### src/rtl/seg_pkg.sv
// Shared constants for the 7-segment scan path: segment encodings (a..g, dp in bit0)
// and the default digit count.
package seg_pkg;
  localparam int NUM_DIGITS = 3;

  localparam logic [7:0] SEG_BLANK = 8'h00;
  localparam logic [7:0] SEG_0     = 8'hFC;
  localparam logic [7:0] SEG_1     = 8'h60;
  localparam logic [7:0] SEG_2     = 8'hDA;
  localparam logic [7:0] SEG_3     = 8'hF2;
  localparam logic [7:0] SEG_4     = 8'h66;
  localparam logic [7:0] SEG_5     = 8'hB6;
  localparam logic [7:0] SEG_6     = 8'hBE;
  localparam logic [7:0] SEG_7     = 8'hE0;
  localparam logic [7:0] SEG_8     = 8'hFE;
  localparam logic [7:0] SEG_9     = 8'hF6;

  typedef enum logic {PH_BLANK, PH_DRIVE} scan_phase_e;
endpackage

### src/rtl/seg_scan_timer.sv
// Slot/digit counters for the scan: frame_done marks the last cycle of a frame,
// blank marks the anti-ghosting gap at the start of each digit slot.
module seg_scan_timer #(
  parameter int NUM_DIGITS = 3,
  parameter int SCAN_DIV   = 4,
  parameter int GHOST_CYC  = 1,
  localparam int IDX_W  = (NUM_DIGITS > 1) ? $clog2(NUM_DIGITS) : 1,
  localparam int SLOT_W = (SCAN_DIV > 1) ? $clog2(SCAN_DIV) : 1
) (
  input  logic             clk_i,
  input  logic             rst_i,
  output logic [IDX_W-1:0] idx_o,
  output logic             frame_done_o,
  output logic             blank_o
);
  logic [SLOT_W-1:0] slot_q, slot_d;
  logic [IDX_W-1:0]  idx_q, idx_d;
  logic              slot_wrap, idx_wrap;

  assign slot_wrap = (slot_q == SLOT_W'(SCAN_DIV - 1));
  assign idx_wrap  = (idx_q == IDX_W'(NUM_DIGITS - 1));

  always_comb begin
    slot_d = slot_wrap ? '0 : slot_q + 1'b1;
    idx_d  = idx_q;
    if (slot_wrap) idx_d = idx_wrap ? '0 : idx_q + 1'b1;
  end

  always_ff @(posedge clk_i) begin
    if (rst_i) begin
      slot_q <= '0;
      idx_q  <= '0;
    end else begin
      slot_q <= slot_d;
      idx_q  <= idx_d;
    end
  end

  assign idx_o        = idx_q;
  assign frame_done_o = slot_wrap && idx_wrap;

  // A zero-length gap would make the compare constant, so elide it.
  generate
    if (GHOST_CYC == 0) begin : g_no_ghost
      assign blank_o = 1'b0;
    end else begin : g_ghost
      assign blank_o = (slot_q < SLOT_W'(GHOST_CYC));
    end
  endgenerate
endmodule

### src/rtl/seg_scan_driver.sv
// Time-multiplexed 3-digit 7-segment driver with frame-boundary shadow reload.
// Optional: define SCAN_DIM_EN to add a dim input that blanks every other frame.
module seg_scan_driver
  import seg_pkg::*;
#(
  parameter int SCAN_DIV  = 4,
  parameter int GHOST_CYC = 1
) (
  input  logic                  clk,
  input  logic                  rst,
  input  logic [7:0]            seg0,
  input  logic [7:0]            seg1,
  input  logic [7:0]            seg2,
  input  logic                  ld,
`ifdef SCAN_DIM_EN
  input  logic                  dim,
`endif
  output logic                  ld_ack,
  output logic [7:0]            seg_out,
  output logic [NUM_DIGITS-1:0] dig_en,
  output logic                  frame_done
);
  localparam int IDX_W = (NUM_DIGITS > 1) ? $clog2(NUM_DIGITS) : 1;

  logic [NUM_DIGITS-1:0][7:0] seg_in, shadow_q, shadow_d;
  logic                       pending_q, pending_d;
  logic                       ld_ack_q, ld_ack_d;
  logic [IDX_W-1:0]           idx;
  logic                       blank, force_blank, reload;
  scan_phase_e                phase;

  assign seg_in = {seg2, seg1, seg0};

  seg_scan_timer #(
    .NUM_DIGITS(NUM_DIGITS),
    .SCAN_DIV  (SCAN_DIV),
    .GHOST_CYC (GHOST_CYC)
  ) u_timer (
    .clk_i       (clk),
    .rst_i       (rst),
    .idx_o       (idx),
    .frame_done_o(frame_done),
    .blank_o     (blank)
  );

  // A request on the boundary cycle itself is honoured at that same edge.
  assign reload = frame_done && (pending_q || ld);

  always_comb begin
    shadow_d  = reload ? seg_in : shadow_q;
    ld_ack_d  = reload;
    pending_d = frame_done ? 1'b0 : (pending_q || ld);
  end

  always_ff @(posedge clk) begin
    if (rst) begin
      shadow_q  <= '0;
      pending_q <= 1'b0;
      ld_ack_q  <= 1'b0;
    end else begin
      shadow_q  <= shadow_d;
      pending_q <= pending_d;
      ld_ack_q  <= ld_ack_d;
    end
  end

`ifdef SCAN_DIM_EN
  logic parity_q;

  always_ff @(posedge clk) begin
    if (rst)             parity_q <= 1'b0;
    else if (frame_done) parity_q <= ~parity_q;
  end

  assign force_blank = dim && parity_q;
`else
  assign force_blank = 1'b0;
`endif

  assign phase  = (blank || force_blank) ? PH_BLANK : PH_DRIVE;
  assign ld_ack = ld_ack_q;

  always_comb begin
    seg_out = SEG_BLANK;
    dig_en  = '0;
    if (phase == PH_DRIVE) begin
      dig_en  = NUM_DIGITS'(1) << idx;
      seg_out = shadow_q[idx];
    end
  end
endmodule
### config.mk
export PLATFORM = ihp-sg13g2
export DESIGN_NAME = seg_scan_driver
export DESIGN_NICKNAME = d
export VERILOG_FILES = /design/src/rtl/seg_pkg.sv /design/src/rtl/seg_scan_timer.sv /design/src/rtl/seg_scan_driver.sv
export SDC_FILE = /design/constraint.sdc
export NUM_CORES = 1
export LEC_CHECK = 0
export ABC_AREA = 0
export ABC_CLOCK_PERIOD_IN_PS = 1250
export BUFFER_PORTS_ARGS = -buffer_cell sg13g2_buf_2
export CAP_MARGIN = 20
export CORE_UTILIZATION = 54
export CTS_CLUSTER_DIAMETER = 50
export DETAILED_ROUTE_END_ITERATION = 10
export HOLD_SLACK_MARGIN = 0.15
export PLACE_DENSITY = 0.81
export SYNTH_ARGS = -nofsm -noshare
export SYNTH_HDL_FRONTEND = slang
export SYNTH_SLANG_ARGS = --single-unit
### constraint.sdc
create_clock -name clk -period 1.25 [get_ports clk]
set_input_delay 0 -clock clk [delete_from_list [all_inputs] [get_ports clk]]
set_output_delay 0 -clock clk [all_outputs]
set_load 0.005 [all_outputs]
==> results of run 1 <==
[metal layers]
layer   global-route usage, %  up-vias
Metal1                      -      756
Metal2                   19.5      554
Metal3                   9.98       23
Metal4                      0        0
Metal5                      0        -
[worst max-delay path, stage by stage, from the launching register on]
cell and delay [ns]:
dfrbpq_1 0.23, nand2b_2 0.16, nor3_2 0.18, buf_1 0.22
mux2_1 0.20
[cells in the mapped netlist (all sizes together)]
master / instances
nor2b: 49
mux2: 32
dfrbpq: 30
nor2: 14
buf: 10
a22oi: 8
nor3: 4
nand2: 3
a21oi: 2
inv: 2
nand4: 2
and2: 1
nand2b: 1
nor4: 1
tiehi: 1
xnor2: 1
[state kept, by name, indices dropped and copies added, names as in the netlist]
signal / count
ld_ack: 1
pending_q: 1
u_timer.slot_q: 2
shadow_q: 24
u_timer.idx_o: 2
[cells in the final DEF, fill, tap and decap left out, drive strengths merged, types with 3 or more instances in the layout]
cell         count
mux2            32
tiehi           30
nor3             4
dlygate4sd3     27
nor2b           49
dfrbpq          30
a22oi            8
nor2            14
nand2            3
inv              4
buf             63
[through the flow]
stage          hold slack (ns)  setup WS (ns)
2_1_floorplan            0.155          0.233
3_3_place_gp             0.224          0.222
3_5_place_dp             0.232          0.147
4_1_cts                  0.347         0.0603
5_1_grt                  0.372         0.0757
6_report                 0.344          0.144
[how the worst min path moves through the flow]
| stage | start | end | slack [ns] | cells past startpoint |
|---|---|---|---|---|
| 6_report | u_timer.slot_q[0] | u_timer.slot_q[0] | 0.34 | 1 |
| 3_3_place_gp | ld_ack | ld_ack | 0.22 | 1 |
| 2_1_floorplan | ld_ack | ld_ack | 0.16 | 0 |
| 5_1_grt | u_timer.slot_q[0] | u_timer.slot_q[0] | 0.37 | 1 |
| 3_5_place_dp | ld_ack | ld_ack | 0.23 | 1 |
| 4_1_cts | u_timer.slot_q[0] | u_timer.slot_q[0] | 0.35 | 1 |
[power by group]
part           total, mW  internal (mW)  switching [mW]
Sequential          1.32           1.31         0.00776
Combinational      0.167          0.103          0.0647
Clock              0.487          0.267           0.219
[cell families after synthesis]
group                  after synthesis  share of synthesized area [%]
AND/OR/NAND/NOR                     75                           22.6
multiplexers                        32                           19.6
flip-flops                          30                           49.6
buffers and inverters               12                           3.92
AO/OA/AOI/OAI                       10                           3.54
XOR/XNOR                             1                          0.490
other                                1                          0.245
[final cells by class]
type | instances | area [sq um] | area share (%)
inverter | 2 | 10.9 | 0.264
tie | 30 | 218 | 5.28
sequential | 30 | 1470 | 35.7
multi-input combinational | 118 | 1380 | 33.4
clock inverter | 2 | 10.9 | 0.264
timing repair buffer | 81 | 905 | 22.0
clock buffer | 9 | 131 | 3.17
[repair_timing]
item                                    in CTS  in global routing
setup buffers                                0                  0
resized for setup                            1                  1
hold buffers                                27                  0
hold endpoints to repair                    26                  0
endpoints found under the setup margin       2                  4
==> impl_metrics.csv, run 1 <==
group,metric,value,unit
outcome,status,"completed",
sta,fanout_violations,0,
logic_synthesis,syn_area_per_cell,18.4,sq um
final_layout,n_antenna_cell,0,
sta,worstMarginPinSlew,0.178,ns
critical_path,crit_path_end_kind,"flip-flop",
global_routing,gr-total-overflow,0,
sta,relSlewSlack,92.9,%
die,pin_count,40,
clocking,cts_made_buffers,9,
logic_synthesis,synth_top_area_share,49.6,%
logic_synthesis,yosysTopAreaCell,"dfrbpq_1",
final_layout,fin_area,4120,sq um
global_routing,grt_pass1_wl,9270,microns
critical_path,worstSetupStartpoint,"u_timer.idx_o[0]",
critical_path,r2r-start,"u_timer.idx_o[0]",
critical_path,critical_path_arrival,1.20,ns
final_layout,final_nets,299,
placed_design,place_area,3530,sq um
power_and_ir_drop,peakVddDrop,9.60,mV
die,dieArea,11900,sq um
detailed_routing,metal4_length,132,microns
detailed_routing,vias,1333,
clocking,clkSinkCount,30,
clocking,insertion_delay,0.21,ns
sta,post-route-period-util,88.5,%
critical_path,r2r_slack,0.14,ns
logic_synthesis,ys_warn_count,1,
die,initial_core_util,56.2,%
placed_design,dp_cells,234,
clocking,cts_tree,"built",
detailed_routing,wl_metal2,3280,microns
global_routing,grt_max_degree,9,
clocking,cts-root-buf,"buf_4",
logic_synthesis,synthTopCellsByArea,"dfrbpq_1, mux2_1, nor2b_1",
logic_synthesis,ys_ff_latch,30,
sta,setup_viol_count_final,0,
sta,fin_skew,0.00393,ns
global_routing,antenna_found_initial,0,
global_routing,first_global_vias,1444,
placed_design,dpl.hpwl,4270,microns
clocking,clkSlewWorstSetupHoldPaths,0.04,ns
detailed_routing,route.detailed.drc,0,
die,fp.dieH,109,microns
power_and_ir_drop,p_per_area,478,nW/um^2
clocking,cts-htree-levels,3,
detailed_routing,routed.top_layer,"Metal4",
die,chipWidth,109,microns
detailed_routing,drt-total-wl,5660,microns
die,core_region_area,5270,sq um
sta,finalCriticalPeriod,1.11,ns
placed_design,io_buffer_count,39,
logic_synthesis,yosysUniqueCellTypes,19,
sta,timing.setup.tns,0,ns
sta,hold_violations,0,
logic_synthesis,syn_inst,161,
critical_path,reg2reg_to,"shadow_q[18]",
final_layout,drive_above_1_share,19.5,%
die,rows,19,
critical_path,worstSetupPathType,"reg2reg",
global_routing,grtUsageTotal,7.04,%
critical_path,path_max_fanout,7,
power_and_ir_drop,power.total,1.97,mW
detailed_routing,drt_iter0_markers,68,
power_and_ir_drop,leakage,99.9,nW
detailed_routing,drtAntennaViolNets,0,
final_layout,utilization,78.1,%
flow_run,maxCapViolCount,0,
sta,max_freq,0.904,GHz
final_layout,instances_no_fill,272,
die,n_tap_cell,0,
critical_path,cp.required,1.35,ns
detailed_routing,vias_per_cell,4.90,
detailed_routing,wl_metal3,2250,microns
detailed_routing,drt-pass1-iter-count,4,
detailed_routing,wire_per_inst,20.8,microns
logic_synthesis,synth-seq-area-share,49.6,%
placed_design,gp_congestion,0.505,
final_layout,area_delta_synth_final,39.0,%
sta,maxSlewViolCount,0,
critical_path,r2r_cells,4,
critical_path,critPathLaunchType,"flip-flop",
final_layout,fillers,235,
hold_path,hold_class,"reg2reg",
sta,rsz0062_at_grt,"no",
clocking,clk_path_buf_depth,2,
logic_synthesis,synth_area,2960,sq um
critical_path,cp-endpoint,"shadow_q[18]",
Power figures use the tool's default switching activity.
==> run 2: changes to the inputs <==
PLACE_DENSITY = 0.86   (was 0.81)
RECOVER_POWER = 50   (was unset)
==> impl_metrics.csv, run 2 (synthesized netlist as in run 1, its figures left out) <==
group,metric,value,unit
global_routing,antenna_found_initial,0,
critical_path,cp.required,1.25,ns
final_layout,largest_register_ffs,24,
sta,max_freq,0.867,GHz
detailed_routing,route.detailed.drc,0,
final_layout,final_nets,303,
die,fp.dieH,109,microns
final_layout,final_cell_mix,"nor2b_1, buf_2, mux2_1",
sta,timing.setup.tns,0,ns
placed_design,dpl.hpwl,3980,microns
detailed_routing,wl_metal3,2410,microns
clocking,clkSinkCount,30,
sta,worstMarginPinSlew,0.231,ns
global_routing,gr-total-overflow,0,
critical_path,cpMaxStageDelayCell,"dfrbpq_1",
clocking,insertion_delay,0.21,ns
critical_path,worstSetupPathType,"reg2out",
sta,finalCriticalPeriod,1.15,ns
clocking,cts-htree-levels,3,
die,dieArea,11900,sq um
critical_path,cp_cell_sequence,"buf_1 -> mux2_1 -> a22oi_1 -> nor2_1 -> buf_2",
clocking,cts_made_buffers,9,
power_and_ir_drop,peakVddDrop,4.17,mV
detailed_routing,drt-total-wl,5750,microns
critical_path,cpPeakStageDelay,0.24,ns
die,n_tap_cell,0,
die,pin_count,40,
critical_path,path_max_fanout,8,
detailed_routing,wl_metal2,3300,microns
detailed_routing,drt-pass1-iter-count,4,
clocking,cts_tree,"built",
placed_design,gp_congestion,0.503,
final_layout,max_flop_register,"shadow_q",
sta,fin_skew,0.00282,ns
global_routing,grtUsageTotal,6.98,%
final_layout,drive_above_1_share,17.0,%
sta,rsz0062_at_grt,"no",
global_routing,grt_max_degree,9,
final_layout,utilization,78.6,%
sta,fanout_violations,0,
sta,maxSlewViolCount,0,
global_routing,busiest_layer,"Metal2",
outcome,status,"completed",
die,core_region_area,5270,sq um
global_routing,first_global_vias,1430,
flow_run,maxCapViolCount,0,
sta,relSlewSlack,90.8,%
final_layout,final_common_cell,"nor2b_1",
critical_path,critical_path_arrival,1.15,ns
detailed_routing,wire_per_inst,20.8,microns
detailed_routing,vias,1356,
die,rows,19,
die,initial_core_util,56.2,%
placed_design,io_buffer_count,39,
detailed_routing,metal4_length,45,microns
final_layout,n_antenna_cell,0,
clocking,clk_path_buf_depth,2,
clocking,cts-root-buf,"buf_4",
die,chipWidth,109,microns
global_routing,grt_pass1_wl,9190,microns
global_routing,use_metal4,0.121,%
power_and_ir_drop,leakage,104,nW
detailed_routing,vias_per_cell,4.91,
power_and_ir_drop,p_per_area,478,nW/um^2
hold_path,hold_class,"reg2reg",
critical_path,critPathLaunchType,"flip-flop",
sta,post-route-period-util,92.3,%
sta,hold_violations,0,
detailed_routing,drt_iter0_markers,42,
critical_path,crit_path_end_kind,"primary output",
sta,setup_viol_count_final,0,
final_layout,area_delta_synth_final,39.8,%
global_routing,use_metal2,18.7,%
global_routing,grt_use_metal3,10.2,%
detailed_routing,drtAntennaViolNets,0,
clocking,clkSlewWorstSetupHoldPaths,0.04,ns
==> run 2: where the power goes <==
group	internal (mW)	total [mW]	switching [mW]
combinational	0.103	0.169	0.0661
clock	0.267	0.495	0.227
sequential	1.31	1.32	0.00775
==> run 2: per-layer routing <==
layer   vias to the layer above  share of wire [%]
Metal3                       10                 42
Metal1                      761                  -
Metal4                        0               0.78
Metal2                      585                 57
Metal5                        -                  0
==> run 2: critical path, delay by kind of cell, from the launching register on <==
| family | cells | cell delay [ns] |
|---|---|---|
| buffers and inverters | 2 | 0.32 |
| multiplexers | 1 | 0.22 |
| AO/OA/AOI/OAI | 1 | 0.10 |
| AND/OR/NAND/NOR | 1 | 0.05 |
| flip-flops | 1 | 0.24 |
==> run 2: worst paths after layout <==
path,cells past startpoint,startpoint,slack [ns],end
worst max-delay path,5,u_timer.idx_o[0],0.1,seg_out[5]
worst max register to register,4,u_timer.idx_o[1],0.12,shadow_q[12]
worst min-delay path,1,u_timer.slot_q[0],0.36,u_timer.slot_q[0]
worst min register to register,1,u_timer.slot_q[0],0.36,u_timer.slot_q[0]
==> run 2: final cells by class <==
class / count / area (sq um)
Fill cell: 201 / 1130
Timing Repair Buffer: 85 / 934
Clock inverter: 2 / 10.9
Clock buffer: 9 / 131
Multi-Input combinational cell: 118 / 1370
Sequential cell: 30 / 1470
Tie cell: 30 / 218
Inverter: 2 / 10.9
==> run 2: timing repair <==
action	CTS	global route
setup endpoints to repair	6	2
gates resized for setup	1	0
hold endpoints to repair	28	0
hold buffers	28	0
pin swaps	0	0
setup buffers	0	3
==> run 2: through the flow <==
step | total power [mW] | area (sq um) | cells | setup WS [ns] | hold WS, ns
3_5_place_dp | 1.44 | 3530 | 234 | 0.158 | 0.223
3_3_place_gp | 1.44 | 3530 | 234 | 0.184 | 0.224
6_report | 1.98 | 4140 | 276 | 0.0967 | 0.361
4_1_cts | 1.99 | 4140 | 273 | 0.0835 | 0.358
2_1_floorplan | 1.40 | 3180 | 190 | 0.233 | 0.155
5_1_grt | 2.05 | 4140 | 276 | 0.00173 | 0.381
==> run 3: changes to the inputs <==
SETUP_SLACK_MARGIN = 0.5   (was unset)
==> impl_metrics.csv, run 3 (synthesized netlist as in run 1, its figures left out) <==
group,metric,value,unit
outcome,status,"completed",
critical_path,worstSetupStartpoint,"u_timer.idx_o[1]",
sta,maxSlewViolCount,0,
power_and_ir_drop,peakVddDrop,5.28,mV
critical_path,path_max_fanout,7,
final_layout,n_antenna_cell,0,
global_routing,gr-total-overflow,0,
hold_path,min_to,"pending_q",
placed_design,io_buffer_count,39,
final_layout,drive_above_1_share,19.4,%
clocking,cts_hold_buf,25,
final_layout,final_common_cell,"nor2b_1",
final_layout,final_cell_mix,"nor2b_1, buf_2, mux2_1",
sta,relSlewSlack,92.5,%
die,chipWidth,109,microns
power_and_ir_drop,p_per_area,476,nW/um^2
clocking,cts_tree,"built",
detailed_routing,vias,1434,
hold_path,worstHoldStart,"ld",
critical_path,cp_cell_sequence,"buf_1 -> nor2b_2 -> a22oi_1 -> nor2_1 -> buf_2",
sta,rsz0062_at_grt,"yes",
die,core_region_area,5270,sq um
detailed_routing,drt_iter0_markers,72,
critical_path,cpMaxStageDelayCell,"nor2b_2",
detailed_routing,route.detailed.drc,0,
global_routing,grt_max_degree,9,
critical_path,critPathLaunchType,"flip-flop",
sta,max_freq,0.971,GHz
placed_design,dp_cells,239,
clocking,cts_made_buffers,9,
sta,worstMarginPinSlew,0.188,ns
final_layout,max_flop_register,"shadow_q",
clocking,cts-htree-levels,3,
final_layout,largest_register_ffs,24,
power_and_ir_drop,leakage,94.8,nW
hold_path,hold_class,"in2reg",
flow_run,maxCapViolCount,0,
clocking,insertion_delay,0.22,ns
placed_design,gp_congestion,0.522,
critical_path,worstSetupPathType,"reg2out",
power_and_ir_drop,power.total,2.04,mW
die,n_tap_cell,0,
critical_path,r2r_slack,0.23,ns
die,initial_core_util,56.2,%
global_routing,grt_pass1_wl,10000,microns
die,fp.dieH,109,microns
final_layout,area_delta_synth_final,45.0,%
sta,setup_viol_count_final,0,
final_layout,final_nets,312,
detailed_routing,drt-pass1-iter-count,4,
detailed_routing,drt-total-wl,6130,microns
critical_path,critical_path_arrival,1.03,ns
critical_path,r2r_cells,5,
placed_design,dpl.hpwl,4210,microns
global_routing,antenna_found_initial,0,
critical_path,r2r-start,"u_timer.slot_q[1]",
sta,hold_violations,0,
clocking,cts-root-buf,"buf_4",
sta,setup_ws,0.220,ns
sta,fanout_violations,0,
clocking,clkSinkCount,30,
global_routing,first_global_vias,1558,
critical_path,cp.required,1.25,ns
final_layout,instances_no_fill,289,
die,pin_count,40,
critical_path,cpPeakStageDelay,0.20,ns
critical_path,reg2reg_to,"shadow_q[18]",
detailed_routing,vias_per_cell,4.96,
sta,whs,0.0373,ns
sta,fin_skew,0.00591,ns
detailed_routing,wire_per_inst,21.2,microns
critical_path,crit_path_end_kind,"primary output",
sta,timing.setup.tns,0,ns
die,rows,19,
hold_path,min_path_cells,3,
clocking,clk_path_buf_depth,2,
clocking,clkSlewWorstSetupHoldPaths,0.04,ns
die,dieArea,11900,sq um
global_routing,grtUsageTotal,7.76,%
sta,finalCriticalPeriod,1.03,ns
sta,post-route-period-util,82.4,%
placed_design,dp_slack,0.0951,ns
detailed_routing,drtAntennaViolNets,0,
run 3: cell count changes in the layout (fill, tap and decap cells not counted), moves of 2 or more:
cell	previous run	this run
buf_1	22	31
buf_8	0	5
dlygate4sd3_1	28	25
buf_2	35	37
dfrbpq_1	30	28
dfrbpq_2	0	2
run 3: per-layer routing:
metal	GRT usage [%]	wire length (microns)	vias to the layer above
Metal1	-	-	785
Metal2	22.1	3630	606
Metal3	10.2	2280	43
Metal4	0.482	212	0
Metal5	0	0	-
run 3: how the worst max path moves through the flow:
stage | end | slack, ns
2_1_floorplan | shadow_q[15] | 0.26
3_3_place_gp | shadow_q[19] | 0.16
3_5_place_dp | shadow_q[17] | 0.1
4_1_cts | seg_out[6] | 0.29
5_1_grt | seg_out[6] | 0.12
6_report | seg_out[4] | 0.22
run 3: power breakdown:
group | total [mW] | internal (mW) | switching (mW)
registers | 1.32 | 1.31 | 0.00747
logic | 0.178 | 0.107 | 0.0709
clock network | 0.551 | 0.303 | 0.247
total | 2.04 | 1.72 | 0.325
run 3: worst max-delay path, delay by kind of cell, from the launching register on:
family	cells	cell delay (ns)
and+or+nand+nor	2	0.29
buffers and inverters	2	0.22
DFF	1	0.19
AOI/OAI and AO/OA	1	0.12
run 3: area by class of cell:
cell class	count	area, sq um
Clock buffer	13	160
Timing Repair Buffer	94	1060
Inverter	2	10.9
Clock inverter	2	10.9
Multi-Input combinational cell	118	1370
Tie cell	30	218
Fill cell	201	976
Sequential cell	30	1470
run 3: stage by stage:
step | instance area [sq um] | utilization, %
finish | 4300 | 81.5
global route | 4300 | 81.5
CTS | 4340 | 82.2
detailed placement | 3610 | 68.4
global placement | 3610 | 68.4
floorplan | 3180 | -
run 3: timing repair:
item                                    CTS  global route
pin swaps                                 8             6
setup buffers                            10             0
endpoints found under the hold margin    26             2
resized for setup                        10             1
endpoints found under the setup margin   37            40
